### src/rtl/i2c_pkg.sv
// i2c_pkg: shared constants for the byte-level I2C master.
//   CMD_* : bit positions inside the 4-bit command word.
//   state_t : one-hot FSM encoding used by i2c_master_core.
//   first_state() : decode of an accepted command into its first bus state.
package i2c_pkg;

  localparam int CMD_START = 0;
  localparam int CMD_WRITE = 1;
  localparam int CMD_READ  = 2;
  localparam int CMD_STOP  = 3;

  localparam int SCL_PERIOD_DEF = 500;

  typedef enum logic [6:0] {
    S_IDLE  = 7'b0000001,
    S_START = 7'b0000010,
    S_WRITE = 7'b0000100,
    S_RACK  = 7'b0001000,
    S_READ  = 7'b0010000,
    S_SACK  = 7'b0100000,
    S_STOP  = 7'b1000000
  } state_t;

  // Priority START > WRITE > READ > STOP; an empty command stays idle.
  function automatic state_t first_state(input logic [3:0] c);
    state_t s;
    s = S_IDLE;
    if      (c[CMD_START]) s = S_START;
    else if (c[CMD_WRITE]) s = S_WRITE;
    else if (c[CMD_READ])  s = S_READ;
    else if (c[CMD_STOP])  s = S_STOP;
    return s;
  endfunction

endpackage

### src/rtl/i2c_master_core_if.sv
// i2c_master_core_if: command handshake plus SDA/SCL pad signals.
//   req/cmd/din/rd_nack    : command from the controller
//   ready/busy/dout/done/ack_err : status back to the controller
//   i2c_scl, i2c_sda_o/oe  : pad drive; i2c_scl_i/i2c_sda_i : sampled pads
// Modport slave is the engine's view; master is the controller/pad view.
interface i2c_master_core_if;
  logic       req;
  logic [3:0] cmd;
  logic [7:0] din;
  logic       rd_nack;
  logic       ready;
  logic       busy;
  logic [7:0] dout;
  logic       done;
  logic       ack_err;
  logic       i2c_scl;
  logic       i2c_scl_i;
  logic       i2c_sda_i;
  logic       i2c_sda_o;
  logic       i2c_sda_oe;

  modport slave (
    input  req, cmd, din, rd_nack, i2c_scl_i, i2c_sda_i,
    output ready, busy, dout, done, ack_err, i2c_scl, i2c_sda_o, i2c_sda_oe
  );

  modport master (
    output req, cmd, din, rd_nack, i2c_scl_i, i2c_sda_i,
    input  ready, busy, dout, done, ack_err, i2c_scl, i2c_sda_o, i2c_sda_oe
  );
endinterface

### src/rtl/i2c_bit_timer.sv
// i2c_bit_timer: SCL phase counter and per-state bit counter.
//   run       : engine is in a bus state (counters held at 0 otherwise)
//   multi     : current state is 8 bits long (else 1 bit)
//   scl/scl_i : driven SCL level and sampled SCL line (stretch detect)
//   low_pt/high_pt/scl_rise/bit_end/state_end : single-cycle phase strobes
//   cnt_bit   : bit index within the current state
// Macro I2C_CLK_STRETCH_EN: hold the phase counter at mid-period while a
// slave keeps SCL low after it was released.
module i2c_bit_timer #(
  parameter int SCL_PERIOD = 500,
  parameter int LOW_POINT  = SCL_PERIOD/4,
  parameter int HIGH_POINT = 3*SCL_PERIOD/4
)(
  input  logic       clk,
  input  logic       rst_n,
  input  logic       run,
  input  logic       multi,
  input  logic       scl,
  input  logic       scl_i,
  output logic [2:0] cnt_bit,
  output logic       low_pt,
  output logic       high_pt,
  output logic       scl_rise,
  output logic       bit_end,
  output logic       state_end
);
  localparam int CW = $clog2(SCL_PERIOD);
  localparam logic [CW-1:0] LAST  = CW'(SCL_PERIOD - 1);
  localparam logic [CW-1:0] MID   = CW'(SCL_PERIOD / 2);
  localparam logic [CW-1:0] RISE  = CW'(SCL_PERIOD / 2 - 1);
  localparam logic [CW-1:0] LOW_C = CW'(LOW_POINT);
  localparam logic [CW-1:0] HI_C  = CW'(HIGH_POINT);

  logic [CW-1:0] cnt_scl;
  logic          hold, adv;

`ifdef I2C_CLK_STRETCH_EN
  // SCL released but still read low at mid-period: slave is stretching.
  assign hold = scl && !scl_i && (cnt_scl == MID);
`else
  logic unused_stretch;
  assign hold = 1'b0;
  assign unused_stretch = scl ^ scl_i ^ (cnt_scl == MID);
`endif

  assign adv       = run && !hold;
  assign low_pt    = adv && (cnt_scl == LOW_C);
  assign high_pt   = adv && (cnt_scl == HI_C);
  assign scl_rise  = adv && (cnt_scl == RISE);
  assign bit_end   = adv && (cnt_scl == LAST);
  assign state_end = bit_end && (multi ? (cnt_bit == 3'd7) : (cnt_bit == 3'd0));

  always_ff @(posedge clk or negedge rst_n) begin
    if (!rst_n) begin
      cnt_scl <= '0;
      cnt_bit <= '0;
    end else if (!run) begin
      cnt_scl <= '0;
      cnt_bit <= '0;
    end else if (adv) begin
      if (cnt_scl == LAST) begin
        cnt_scl <= '0;
        cnt_bit <= state_end ? 3'd0 : cnt_bit + 3'd1;
      end else begin
        cnt_scl <= cnt_scl + 1'b1;
      end
    end
  end
endmodule

### src/rtl/i2c_master_core.sv
// i2c_master_core: one I2C command (START/WRITE/READ/STOP combos) per req.
//   clk, rst_n : clock, asynchronous active-low reset
//   bus        : i2c_master_core_if.slave (handshake + SDA/SCL pads)
// Optional SCL clock stretching via macro I2C_CLK_STRETCH_EN (in i2c_bit_timer).
module i2c_master_core
  import i2c_pkg::*;
#(
  parameter int SCL_PERIOD = SCL_PERIOD_DEF,
  parameter int LOW_POINT  = SCL_PERIOD/4,
  parameter int HIGH_POINT = 3*SCL_PERIOD/4
)(
  input  logic clk,
  input  logic rst_n,
  i2c_master_core_if.slave bus
);
  state_t     state, state_nx;
  logic       wr_q, rd_q, stop_q, nack_q, ack_q;
  logic [7:0] data_q, dout_q;
  logic       done_q, done_nx, ack_err_q, scl_q, sda_q, oe_q;
  logic [2:0] cnt_bit;
  logic       low_pt, high_pt, scl_rise, bit_end, state_end;
  logic       ready, accept;

  // done occupies the first idle cycle, so ready follows one cycle later.
  assign ready  = (state == S_IDLE) && !done_q;
  assign accept = bus.req && ready;

  i2c_bit_timer #(
    .SCL_PERIOD(SCL_PERIOD), .LOW_POINT(LOW_POINT), .HIGH_POINT(HIGH_POINT)
  ) u_timer (
    .clk      (clk),
    .rst_n    (rst_n),
    .run      (state != S_IDLE),
    .multi    ((state == S_WRITE) || (state == S_READ)),
    .scl      (scl_q),
    .scl_i    (bus.i2c_scl_i),
    .cnt_bit  (cnt_bit),
    .low_pt   (low_pt),
    .high_pt  (high_pt),
    .scl_rise (scl_rise),
    .bit_end  (bit_end),
    .state_end(state_end)
  );

  always_ff @(posedge clk or negedge rst_n) begin
    if (!rst_n) state <= S_IDLE;
    else        state <= state_nx;
  end

  always_comb begin
    state_nx = state;
    case (state)
      S_IDLE:  if (accept) state_nx = first_state(bus.cmd);
      S_START: if (state_end) state_nx = wr_q ? S_WRITE : (rd_q ? S_READ : S_IDLE);
      S_WRITE: if (state_end) state_nx = S_RACK;
      // A slave NACK always closes the transfer with STOP.
      S_RACK:  if (state_end) state_nx = (stop_q || ack_q) ? S_STOP : S_IDLE;
      S_READ:  if (state_end) state_nx = S_SACK;
      S_SACK:  if (state_end) state_nx = stop_q ? S_STOP : S_IDLE;
      S_STOP:  if (state_end) state_nx = S_IDLE;
      default: state_nx = S_IDLE;
    endcase
    done_nx = ((state != S_IDLE) && (state_nx == S_IDLE)) ||
              (accept && (bus.cmd == 4'd0));
  end

  always_ff @(posedge clk or negedge rst_n) begin
    if (!rst_n) begin
      wr_q <= 1'b0; rd_q <= 1'b0; stop_q <= 1'b0; nack_q <= 1'b0; ack_q <= 1'b0;
      data_q <= '0; dout_q <= '0;
      done_q <= 1'b0; ack_err_q <= 1'b0;
      scl_q <= 1'b1; sda_q <= 1'b1; oe_q <= 1'b0;
    end else begin
      done_q <= done_nx;
      if (accept) begin
        wr_q      <= bus.cmd[CMD_WRITE];
        rd_q      <= bus.cmd[CMD_READ] && !bus.cmd[CMD_WRITE];
        stop_q    <= bus.cmd[CMD_STOP];
        data_q    <= bus.din;
        nack_q    <= bus.rd_nack;
        ack_err_q <= 1'b0;
        if (bus.cmd != 4'd0) scl_q <= 1'b0;
      end
      if (scl_rise) scl_q <= 1'b1;
      // STOP is a single bit, so its wrap is the final one: SCL stays high.
      if (bit_end && (state != S_STOP)) scl_q <= 1'b0;

      if (state_nx != state) begin
        case (state_nx)
          S_START, S_WRITE, S_SACK, S_STOP: oe_q <= 1'b1;
          S_READ, S_RACK:                   oe_q <= 1'b0;
          S_IDLE:  if (state == S_STOP)     oe_q <= 1'b0;
          default: ;
        endcase
      end

      if (low_pt) begin
        case (state)
          S_START: sda_q <= 1'b1;
          S_STOP:  sda_q <= 1'b0;
          S_WRITE: sda_q <= data_q[3'd7 - cnt_bit];
          S_SACK:  sda_q <= nack_q;
          default: ;
        endcase
      end

      if (high_pt) begin
        case (state)
          S_START: sda_q <= 1'b0;
          S_STOP:  sda_q <= 1'b1;
          S_READ:  dout_q[3'd7 - cnt_bit] <= bus.i2c_sda_i;
          S_RACK: begin
            ack_q <= bus.i2c_sda_i;
            if (bus.i2c_sda_i) ack_err_q <= 1'b1;
          end
          default: ;
        endcase
      end
    end
  end

  assign bus.ready      = ready;
  assign bus.busy       = !ready;
  assign bus.dout       = dout_q;
  assign bus.done       = done_q;
  assign bus.ack_err    = ack_err_q;
  assign bus.i2c_scl    = scl_q;
  assign bus.i2c_sda_o  = sda_q;
  assign bus.i2c_sda_oe = oe_q;
endmodule

### src/flat_wrapper.sv
// flat-port wrapper written by rule: the top's interface ports become plain ports
module i2c_master_core_flat import i2c_pkg::*;
#(
  parameter int SCL_PERIOD = SCL_PERIOD_DEF,
  parameter int LOW_POINT  = SCL_PERIOD/4,
  parameter int HIGH_POINT = 3*SCL_PERIOD/4
)
  (clk, rst_n, bus_req, bus_cmd, bus_din, bus_rd_nack, bus_i2c_scl_i, bus_i2c_sda_i, bus_ready, bus_busy, bus_dout, bus_done, bus_ack_err, bus_i2c_scl, bus_i2c_sda_o, bus_i2c_sda_oe);
  i2c_master_core_if bus_i ();
  input  logic clk;
  input  logic rst_n;
  input wire logic [$bits(bus_i.req)-1:0] bus_req;
  input wire logic [$bits(bus_i.cmd)-1:0] bus_cmd;
  input wire logic [$bits(bus_i.din)-1:0] bus_din;
  input wire logic [$bits(bus_i.rd_nack)-1:0] bus_rd_nack;
  input wire logic [$bits(bus_i.i2c_scl_i)-1:0] bus_i2c_scl_i;
  input wire logic [$bits(bus_i.i2c_sda_i)-1:0] bus_i2c_sda_i;
  output wire logic [$bits(bus_i.ready)-1:0] bus_ready;
  output wire logic [$bits(bus_i.busy)-1:0] bus_busy;
  output wire logic [$bits(bus_i.dout)-1:0] bus_dout;
  output wire logic [$bits(bus_i.done)-1:0] bus_done;
  output wire logic [$bits(bus_i.ack_err)-1:0] bus_ack_err;
  output wire logic [$bits(bus_i.i2c_scl)-1:0] bus_i2c_scl;
  output wire logic [$bits(bus_i.i2c_sda_o)-1:0] bus_i2c_sda_o;
  output wire logic [$bits(bus_i.i2c_sda_oe)-1:0] bus_i2c_sda_oe;
  assign bus_i.req = bus_req;
  assign bus_i.cmd = bus_cmd;
  assign bus_i.din = bus_din;
  assign bus_i.rd_nack = bus_rd_nack;
  assign bus_i.i2c_scl_i = bus_i2c_scl_i;
  assign bus_i.i2c_sda_i = bus_i2c_sda_i;
  assign bus_ready = bus_i.ready;
  assign bus_busy = bus_i.busy;
  assign bus_dout = bus_i.dout;
  assign bus_done = bus_i.done;
  assign bus_ack_err = bus_i.ack_err;
  assign bus_i2c_scl = bus_i.i2c_scl;
  assign bus_i2c_sda_o = bus_i.i2c_sda_o;
  assign bus_i2c_sda_oe = bus_i.i2c_sda_oe;
  i2c_master_core #(.SCL_PERIOD(SCL_PERIOD), .LOW_POINT(LOW_POINT), .HIGH_POINT(HIGH_POINT)) u_core (.clk(clk), .rst_n(rst_n), .bus(bus_i));
endmodule
### config.mk
export PLATFORM = asap7
export DESIGN_NAME = i2c_master_core_flat
export DESIGN_NICKNAME = d
export VERILOG_FILES = /design/src/rtl/i2c_pkg.sv /design/src/rtl/i2c_master_core_if.sv /design/src/rtl/i2c_bit_timer.sv /design/src/rtl/i2c_master_core.sv /design/src/flat_wrapper.sv
export SDC_FILE = /design/constraint.sdc
export NUM_CORES = 1
export LEC_CHECK = 0
export BUFFER_PORTS_ARGS = -buffer_cell BUFx4_ASAP7_75t_R
export CAP_MARGIN = 40
export CORE_MARGIN = 1.2
export CORE_UTILIZATION = 54
export CORNER = BC
export CTS_CLUSTER_DIAMETER = 15
export DETAILED_ROUTE_END_ITERATION = 6
export PLACE_DENSITY_LB_ADDON = 0.05
export SLEW_MARGIN = 20
export SYNTH_ARGS = -nofsm -noshare
export SYNTH_HDL_FRONTEND = slang
export SYNTH_SLANG_ARGS = --single-unit
### constraint.sdc
# times in ps, capacitances in fF
create_clock -name clk -period 270 [get_ports clk]
set_input_delay 54 -clock clk [delete_from_list [all_inputs] [get_ports clk]]
set_output_delay 54 -clock clk [all_outputs]
set_load 1 [all_outputs]
==> results of run 1 <==
## power groups by stage
stage / combinational, uW / sequential [uW] / clock, uW
6_report: 456 / 291 / 120
3_3_place_gp: 444 / 297 / 0
3_5_place_dp: 449 / 297 / 0
4_1_cts: 450 / 291 / 123
5_1_grt: 476 / 295 / 129
2_1_floorplan: 331 / 298 / 0
## cell families after synthesis
family	count (synthesis)
simple gates	138
compound gates	62
buf+inv	60
flops	45
xor+xnor	5
other cells	1
## through the flow
| step | worst slack [ps] | TNS [ps] | utilization |
|---|---|---|---|
| 2_1_floorplan | 7.00 | 0 | - |
| 3_3_place_gp | 8.46 | 0 | 0.682 |
| 3_5_place_dp | 6.62 | 0 | 0.682 |
| 4_1_cts | 1.33 | 0 | 0.690 |
| 5_1_grt | -1.73 | -1.73 | 0.695 |
| 6_report | 3.05 | 0 | 0.695 |
## metal layers
layer  share of wire  GRT usage  up-vias  routed length, um
M7                 0          0        -                  0
M6                 0          0        0                  0
M5             0.029     0.0227        0                 25
M4             0.091     0.0245       26                 78
M3              0.52      0.185      195                445
M2              0.36      0.187     1736                311
M1                 -          -     1226                  -
## what timing repair did
action / CTS / global route
resized for setup: 0 / 1
setup endpoints to repair: 0 / 2
setup buffers: 0 / 4
## placed cells by master (no fill, tap or decap), drive strengths merged, types with 2 or more instances in the layout
master     count
AND3          24
AO21          26
NAND3          5
NAND2         28
INV           46
AO22           4
DFFASRHQN     45
TIEHI         45
OR3           17
AND2          21
NOR2          13
OA211          6
OA21           7
AO32           5
XOR2           3
AND4          11
OR5            5
XNOR2          2
AOI21          5
BUF           70
OAI21          4
AND5           7
OR4            4
OR2            3
## worst paths after layout
kind	start	end	slack, ps	depth (start not counted)
setup / recovery	u_core.state[4]$_DFF_PN0_	u_core.bus.i2c_sda_oe$_DFFE_PN0P_	3	8
hold / removal	rst_n	u_core.bus.dout[7]$_DFFE_PN0P_	23	1
setup reg to reg	u_core.state[4]$_DFF_PN0_	u_core.bus.i2c_sda_oe$_DFFE_PN0P_	3	8
hold reg to reg	u_core.bus.i2c_sda_oe$_DFFE_PN0P_	u_core.bus.i2c_sda_oe$_DFFE_PN0P_	40	1
max in group asynchronous	rst_n	u_core.state[0]$_DFF_PN1_	199	1
min in group clk	bus_din[7]	u_core.data_q[7]$_DFFE_PN0P_	28	2
## worst max-delay path, delay by kind of cell (launching register included)
family | cells | cell delay, ps
simple gates | 5 | 142
flops | 1 | 55
compound gates | 3 | 56
## final cells by class
class | instances | share of cell area
clock inverter | 2 | 0.00346
tap | 62 | 0.0357
tie | 45 | 0.0389
multi-input combinational | 205 | 0.416
inverter | 44 | 0.0381
sequential | 45 | 0.337
clock buffer | 6 | 0.00865
timing repair buffer | 64 | 0.122
## sequential cells by signal (all words and copies together) (netlist names)
signal and cells:
u_core.bus.done 1, u_core.wr_q 1, u_core.nack_q 1, u_core.ack_q 1, u_core.u_timer.cnt_scl 9, u_core.state 7, u_core.u_timer.cnt_bit 3, u_core.bus.i2c_scl 1
u_core.bus.i2c_sda_o 1, u_core.bus.i2c_sda_oe 1, u_core.bus.dout 8, u_core.rd_q 1, u_core.stop_q 1, u_core.bus.ack_err 1, u_core.data_q 8
==> flow_summary_export.csv, run 1 <==
group,metric,value,unit
clock_network,h-tree-depth,2,
timing,worst_clock_skew,4.65,ps
worst_setup_path,crit_type,"reg -> reg",
synthesis,synth_compound_area_frac,0.159,
synthesis,yosysWarnings,1,
drt,totalWireLength,861,um
placement,post-place-cells,461,
timing,fin_crit,267,ps
clock_network,numCtsBuffers,5,
pwr,switching_power,349,uW
timing,hold-worst-slack,22.8,ps
worst_setup_path,critPathMaxStageDelay,55,ps
cells_and_area,n_fill_cell,409,
worst_hold_path,hold_class,"in -> async",
pwr,p_comb_frac,0.526,
cells_and_area,stdcell_count,473,
pwr,leakagePower,0.0284,uW
drt,first_pass_iters,4,
cells_and_area,layout-drive-gt1-share,0.299,
synthesis,synth.yosys.seq_area_share,0.410,
timing,fin_crit_sh,0.989,
synthesis,syn_inst,311,
drt,drtIter0Drc,131,
outcome,run_status,"complete, no violations",
timing,relSlewSlack,0.733,
timing,hold_viol_final,0,
clock_network,clock-sinks,45,
synthesis,yosysMostFrequentCell,"DFFASRHQNx1",
clock_network,cts-root-buf,"BUFx2",
placement,gp_congestion,0.655,
worst_setup_path,startpoint_type,"flip-flop",
placement,hpwl,668,um
timing,tightest_slew,85.4,ps
timing,slew_viol_final,0,
synthesis,yosys.area_share.adder,0,
run,cap_violations,0,
synthesis,synth-xor-area-share,0.0193,
die,dieWidth,11.2,um
worst_setup_path,endpoint_kind,"flip-flop",
cells_and_area,regArea,17.1,um2
cells_and_area,final_area,50.6,um2
clock_network,holdBufCountCts,0,
die,io_pins,33,
drt,vias_per_cell,6.73,
synthesis,synth_commonest_cells,"DFFASRHQNx1, INVx1, NAND2x1, AO21x1, AND3x1",
grt,grt_use_total,0.0867,
worst_setup_path,cp_max_fo,7,
synthesis,synth_ff_type,"DFFASRHQNx1",
placement,place_area,49.6,um2
synthesis,synthesis.area,41.6,um2
pwr,total_power,868,uW
grt,overflow,0,
worst_setup_path,slowest_stage,"DFFASRHQNx1",
clock_network,cts_tree,"done",
timing,setup_viol,0,
worst_setup_path,required,300,ps
die,start_util,0.572,
drt,dr_total_vias,3183,
synthesis,ys_top_cells_by_area,"DFFASRHQNx1, NAND2x1, AO21x1",
clock_network,cts_buffer_depth,2,
cells_and_area,final_net_count,428,
pwr,pwr-share-clk,0.138,
grt,grt_pass1_wl,1410,um
drt,antenna_left,0,
drt,wire_per_inst,1.82,um
synthesis,synth_comb_area_leader,"simple AND/OR/NAND/NOR gates",
synthesis,synth_top_area_cell,"DFFASRHQNx1",
timing,max_clock_freq,3.75,GHz
pwr,seqPwrFrac,0.336,
worst_setup_path,cp.arrival,297,ps
grt,grt_pass1_vias,3088,
pwr,p_per_area,17200,nW/um2
synthesis,yosys_register_bits,45,
die,core_region_area,72.8,um2
pwr,p_int,519,uW
cells_and_area,multiInputGateArea,21.0,um2
worst_setup_path,cp_cell_sequence,"AND5x2, AND3x4, OR5x1, AND2x4, AO21x2, OR3x1, OA211x2, AOI21x1",
placement,io_buffers,31,
grt,grt_max_degree,46,
drt,route.detailed.drc,0,
die,row_count,31,
clock_network,clk_pin_slew,31,ps
cells_and_area,syn2layout_area_growth,21.5,%
cells_and_area,diodes,0,
pwr,netSwitchingFraction,0.402,
clock_network,clkLatencyLatePin,42,ps
synthesis,synth.avg_cell_area,0.134,um2
synthesis,async_reset_ff_frac,1.00,
synthesis,synth_cell_type_count,38,
die,die_h,11.2,um
synthesis,synth_simple_gate_area_share,0.327,
die,dieArea,125,um2
synthesis,synth_top_area_share,0.410,
timing,rsz0062_at_grt,"yes",
pwr,ir_drop,3.86,mV
Note: power is estimated with default switching activity, not from simulation.
==> run 2, diff against run 1 <==
Settings changed: CORE_UTILIZATION 54 to 59.
Clock period 270 ps to 250 ps, I/O delays scaled along.
==> run 2 against run 1 <==
Net effect: the flow now finishes with violations (negative setup slack); sequential share of layout area down 1.3 points; die area down 6.7%; via count up 5.3%; worst hold slack worse by 4.4 ps; flip-flop and latch count unchanged; non-clock buffer count up 22; sequential power up 7.6%; global-route usage up 0.92 points; combinational power up 21%; utilization up 8.6 points; clock-buffer cell count up 1; setup slack worse by 9.4 ps; largest cell class unchanged; highest routed layer unchanged.
==> flow_summary_export.csv, run 2 (same netlist as run 1, synthesis figures left out) <==
group,metric,value,unit
clock_network,clk_pin_slew,29,ps
outcome,violations,"negative setup slack",
worst_hold_path,hold_class,"in -> async",
cells_and_area,stdcell_count,493,
worst_setup_path,endpoint_kind,"flip-flop",
outcome,run_status,"finished with violations",
pwr,switching_power,390,uW
placement,io_buffers,31,
timing,fin_setup_tns,-6.30,ps
worst_setup_path,cp_max_fo,5,
drt,totalWireLength,877,um
die,die_h,10.8,um
worst_setup_path,required,281,ps
drt,wirelength_m2,313,um
clock_network,h-tree-depth,2,
cells_and_area,final_cell_mix,"BUFx3, DFFASRHQNx1, TIEHIx1, INVx1, BUFx4",
clock_network,cts_buffer_depth,2,
drt,antenna_left,0,
die,io_pins,33,
timing,slew_viol_final,0,
grt,grt_pass1_vias,3018,
die,core_region_area,67.4,um2
pwr,netSwitchingFraction,0.388,
cells_and_area,layout-drive-gt1-share,0.346,
pwr,seqPwrFrac,0.311,
timing,relSlewSlack,0.742,
pwr,total_power,1010,uW
grt,grt_max_degree,46,
clock_network,numCtsBuffers,5,
worst_setup_path,crit_type,"reg -> reg",
die,start_util,0.618,
run,cap_violations,0,
clock_network,clock-sinks,45,
die,dieWidth,10.8,um
cells_and_area,final_area,52.6,um2
drt,dr_total_vias,3351,
timing,fin_crit,256,ps
pwr,p_per_area,19100,nW/um2
pwr,p_comb_frac,0.549,
cells_and_area,largest_reg_flops,9,
drt,vias_per_cell,6.80,
placement,hpwl,681,um
clock_network,cts_tree,"done",
drt,first_pass_iters,4,
timing,fin_ws,-6.30,ps
clock_network,clkLatencyLatePin,42,ps
pwr,pwr-share-clk,0.140,
cells_and_area,syn2layout_area_growth,26.4,%
placement,gp_congestion,0.666,
timing,fin_crit_sh,1.03,
cells_and_area,top_register,"u_core.u_timer.cnt_scl",
drt,wl_m3,462,um
timing,rsz0062_at_grt,"yes",
grt,grt_use_total,0.0959,
timing,worst_clock_skew,3.95,ps
timing,max_clock_freq,3.90,GHz
placement,place_area,51.3,um2
drt,wire_per_inst,1.78,um
grt,overflow,0,
pwr,p_int,616,uW
drt,route.m4.wl,80,um
placement,post-place-cells,479,
cells_and_area,diodes,0,
timing,hold_viol_final,0,
die,dieArea,117,um2
worst_setup_path,cp.arrival,287,ps
timing,setup_viol,1,
grt,grt_pass1_wl,1420,um
cells_and_area,n_fill_cell,359,
clock_network,cts-root-buf,"BUFx2",
cells_and_area,final_common_cell,"BUFx3",
cells_and_area,final_net_count,450,
pwr,ir_drop,4.04,mV
drt,drtIter0Drc,97,
timing,tightest_slew,82.7,ps
die,row_count,30,
pwr,leakagePower,0.0308,uW
worst_setup_path,startpoint_type,"flip-flop",
drt,route.detailed.drc,0,
cells_and_area,final_core_util,0.781,
-- run 2: changes by cell type in the layout (fill, tap and decap cells not counted) --
cell,before,now
BUFx8,0,1
AND4x2,2,3
OR5x2,0,1
AND3x2,0,2
INVx1,44,43
AND4x1,9,8
OR5x1,5,4
BUFx3,31,52
AND3x1,23,21
INVx5,1,0
BUFx4f,0,1
INVx2,0,1
-- run 2: layout make-up --
| cell class | count | area [um2] | share of cell area |
|---|---|---|---|
| multi-input cells | 205 | 21.1 | 0.401 |
| clock buffers | 7 | 0.612 | 0.0116 |
| repair buffers | 86 | 8.12 | 0.154 |
| tie cells | 45 | 1.97 | 0.0374 |
| flip-flops and latches | 45 | 17.1 | 0.324 |
| well taps | 60 | 1.75 | 0.0333 |
| clock inverters | 1 | 0.0729 | 0.00139 |
| inverters | 44 | 1.94 | 0.0369 |
-- run 2: layer usage --
| layer | vias up | share of wire | track usage |
|---|---|---|---|
| M7 | - | 0 | 0 |
| M5 | 0 | 0.023 | 0.0243 |
| M4 | 30 | 0.091 | 0.0252 |
| M2 | 1846 | 0.36 | 0.215 |
| M1 | 1270 | - | - |
| M3 | 205 | 0.53 | 0.200 |
| M6 | 0 | 0 | 0 |
-- run 2: through the flow --
stage,hold WS (ps),worst slack (ps)
finish,18.5,-6.30
detailed placement,40.9,-7.72
global placement,40.6,-4.91
CTS,20.5,-4.83
global route,17.7,-9.92
floorplan,24.2,-5.13
-- run 2: final timing paths --
check,startpoint,to,slack [ps],cells past startpoint
min in group clk,bus_din[1],u_core.data_q[1]$_DFFE_PN0P_,23,2
hold reg to reg,u_core.bus.i2c_sda_oe$_DFFE_PN0P_,u_core.bus.i2c_sda_oe$_DFFE_PN0P_,42,1
setup / recovery,u_core.state[6]$_DFF_PN0_,u_core.bus.i2c_sda_oe$_DFFE_PN0P_,-6,9
hold / removal,rst_n,u_core.state[3]$_DFF_PN0_,18,1
max in group asynchronous,rst_n,u_core.bus.i2c_sda_o$_DFF_PN1_,190,1
setup reg to reg,u_core.state[6]$_DFF_PN0_,u_core.bus.i2c_sda_oe$_DFFE_PN0P_,-6,9
-- run 2: power by group through the flow --
stage          registers (uW)  clock network [uW]  logic (uW)
5_1_grt                   316                 149         572
2_1_floorplan             322                   0         356
6_report                  313                 141         553
3_5_place_dp              319                   0         538
3_3_place_gp              318                   0         532
4_1_cts                   313                 141         544
-- run 2: critical path, cell delays in order, from the launching register on --
cell	delay, ps
DFFASRHQNx1	53
BUFx3	21
AND4x1	27
AND4x2	32
OR4x1	15
AND2x2	20
NOR2x1	8
OR5x1	32
OA211x2	25
AOI21x1	10
-- run 2: repair_timing --
item	4_1_cts	5_1_grt
pin swaps	9	5
setup buffers	5	1
gates resized for setup	4	3
hold buffers	0	0
endpoints found under the setup margin	2	7
gates cloned	0	0
==> run 3, diff against run 2 <==
Settings changed: CORE_UTILIZATION 59 to 55, CTS_BUF_LIST set to BUFx4_ASAP7_75t_R, CTS_CLUSTER_SIZE set to 24.
==> run 3 against run 2 <==
Net effect: the flow still finishes with violations (negative setup slack); sequential power hardly changed; clock skew is 0.97 ps lower; cell area is 0.39% higher; combinational power about the same; worst hold slack got worse by 2.6 ps; flip-flop and latch count did not move; setup slack gained 0.52 ps; sequential share of layout area fell by 0.13 points; die area is 5.6% higher; highest routed layer unchanged.
==> flow_summary_export.csv, run 3 (same netlist as run 1, synthesis figures left out) <==
group,metric,value,unit
grt,grt_max_degree,46,
pwr,seqPwrFrac,0.309,
die,start_util,0.576,
grt,overflow,0,
placement,gp_congestion,0.601,
clock_network,h-tree-depth,2,
worst_setup_path,reg2reg_slack,-6,ps
worst_setup_path,cp_max_fo,6,
pwr,ir_drop,4.83,mV
timing,worst_clock_skew,2.98,ps
worst_hold_path,hold_class,"in -> async",
worst_setup_path,r2r-end,"u_core.bus.i2c_sda_oe$_DFFE_PN0P_",
cells_and_area,diodes,0,
clock_network,cts_tree,"done",
clock_network,cts_buffer_depth,2,
cells_and_area,final_cell_mix,"BUFx3, DFFASRHQNx1, TIEHIx1, INVx1, BUFx4",
worst_setup_path,endpoint_kind,"flip-flop",
clock_network,numCtsBuffers,5,
clock_network,clock-sinks,45,
pwr,switching_power,387,uW
worst_setup_path,crit_path_start,"u_core.state[5]$_DFF_PN0_",
clock_network,clk_pin_slew,20,ps
timing,relSlewSlack,0.704,
pwr,p_per_area,19300,nW/um2
timing,hold-worst-slack,15.9,ps
die,dieArea,123,um2
worst_setup_path,slowest_stage,"DFFASRHQNx1",
run,cap_violations,0,
pwr,leakagePower,0.0310,uW
die,row_count,31,
worst_setup_path,startpoint_type,"flip-flop",
clock_network,cts-root-buf,"BUFx4",
clock_network,clkLatencyLatePin,43,ps
timing,fin_setup_tns,-6.43,ps
drt,dr_total_vias,3295,
worst_setup_path,reg2reg_depth,8,
cells_and_area,syn2layout_area_growth,26.9,%
timing,setup_viol,2,
outcome,violations,"negative setup slack",
pwr,netSwitchingFraction,0.380,
placement,hpwl,683,um
grt,grt_pass1_wl,1390,um
die,dieWidth,11.1,um
placement,io_buffers,31,
die,io_pins,33,
worst_setup_path,critPathMaxStageDelay,52,ps
die,core_region_area,72.3,um2
die,die_h,11.1,um
timing,rsz0062_at_grt,"yes",
timing,max_clock_freq,3.91,GHz
placement,dp_slack,-6.41,ps
cells_and_area,final_common_cell,"BUFx3",
drt,totalWireLength,858,um
worst_setup_path,cp.arrival,285,ps
worst_setup_path,required,279,ps
timing,hold_viol_final,0,
cells_and_area,layout-drive-gt1-share,0.338,
placement,place_area,51.5,um2
cells_and_area,final_net_count,447,
drt,first_pass_iters,4,
outcome,run_status,"finished with violations",
cells_and_area,top_register,"u_core.u_timer.cnt_scl",
worst_setup_path,r2r-start,"u_core.state[5]$_DFF_PN0_",
worst_setup_path,critPathCapture,"u_core.bus.i2c_sda_oe$_DFFE_PN0P_",
drt,vias_per_cell,6.71,
pwr,pwr-share-clk,0.145,
timing,fin_crit,256,ps
cells_and_area,final_area,52.8,um2
cells_and_area,largest_reg_flops,9,
timing,fin_crit_sh,1.02,
worst_setup_path,crit_type,"reg -> reg",
pwr,p_comb_frac,0.546,
drt,drtIter0Drc,58,
grt,grt_use_total,0.0863,
pwr,p_int,631,uW
worst_setup_path,cp_cell_sequence,"AND5x2, AND3x4, OR5x2, AND2x4, AO21x2, OR3x1, OA211x2, AOI21x1",
drt,wire_per_inst,1.75,um
grt,grt_pass1_vias,3035,
drt,antenna_left,0,
timing,slew_viol_final,0,
drt,route.detailed.drc,0,
timing,tightest_slew,94.6,ps
timing,fin_ws,-5.78,ps
run 3: cell count changes in the layout (fill, tap and decap cells not counted), sizes merged:
cell,before,now
BUF,93,89
run 3: worst min path at each step:
stage	cells after the start	slack, ps	start	end
final	1	16	rst_n	u_core.bus.dout[0]$_DFFE_PN0P_
after global routing	1	14	rst_n	u_core.bus.dout[0]$_DFFE_PN0P_
after floorplan	0	24	rst_n	u_core.bus.i2c_scl$_DFFE_PN1P_
after detailed placement	1	40	u_core.bus.i2c_sda_oe$_DFFE_PN0P_	u_core.bus.i2c_sda_oe$_DFFE_PN0P_
after CTS	1	20	rst_n	u_core.bus.dout[0]$_DFFE_PN0P_
after global placement	1	40	u_core.bus.i2c_sda_oe$_DFFE_PN0P_	u_core.bus.i2c_sda_oe$_DFFE_PN0P_
run 3: routing by layer:
layer / GRT usage / routed length [um]
M2: 0.197 / 305
M3: 0.177 / 441
M4: 0.0186 / 78
M5: 0.0274 / 32
M6: 0 / 0
M7: 0 / 0
run 3: final cells by class:
class	count	area [um2]
multi-input cells	205	21.3
fillers	398	19.5
flip-flops and latches	45	17.1
repair buffers	83	8.03
tie cells	45	1.97
inverters	44	1.92
well taps	62	1.81
clock buffers	6	0.612
clock inverters	1	0.102
run 3: metrics by stage:
stage | util | total power (uW) | cells
finish | 0.730 | 1020 | 491
global route | 0.730 | 1050 | 491
CTS | 0.723 | 1010 | 488
detailed placement | 0.712 | 853 | 481
global placement | 0.712 | 846 | 481
floorplan | - | 678 | 355
run 3: power groups by stage:
stage	clock [uW]	sequential (uW)	combinational (uW)
2_1_floorplan	0	322	356
3_3_place_gp	0	320	527
3_5_place_dp	0	320	533
4_1_cts	150	314	544
5_1_grt	156	318	579
6_report	148	314	556
run 3: what timing repair did:
| item | in CTS | in global routing |
|---|---|---|
| hold buffers | 0 | 0 |
| setup buffers | 0 | 3 |
| endpoints found under the setup margin | 5 | 10 |
| pin swaps | 3 | 2 |
| resized for setup | 5 | 3 |
run 3: worst max-delay path, delay by kind of cell (launching register included):
family	cells	cell delay, ps
AOI/OAI and AO/OA	3	57
and+or+nand+nor	5	131
DFF	1	51
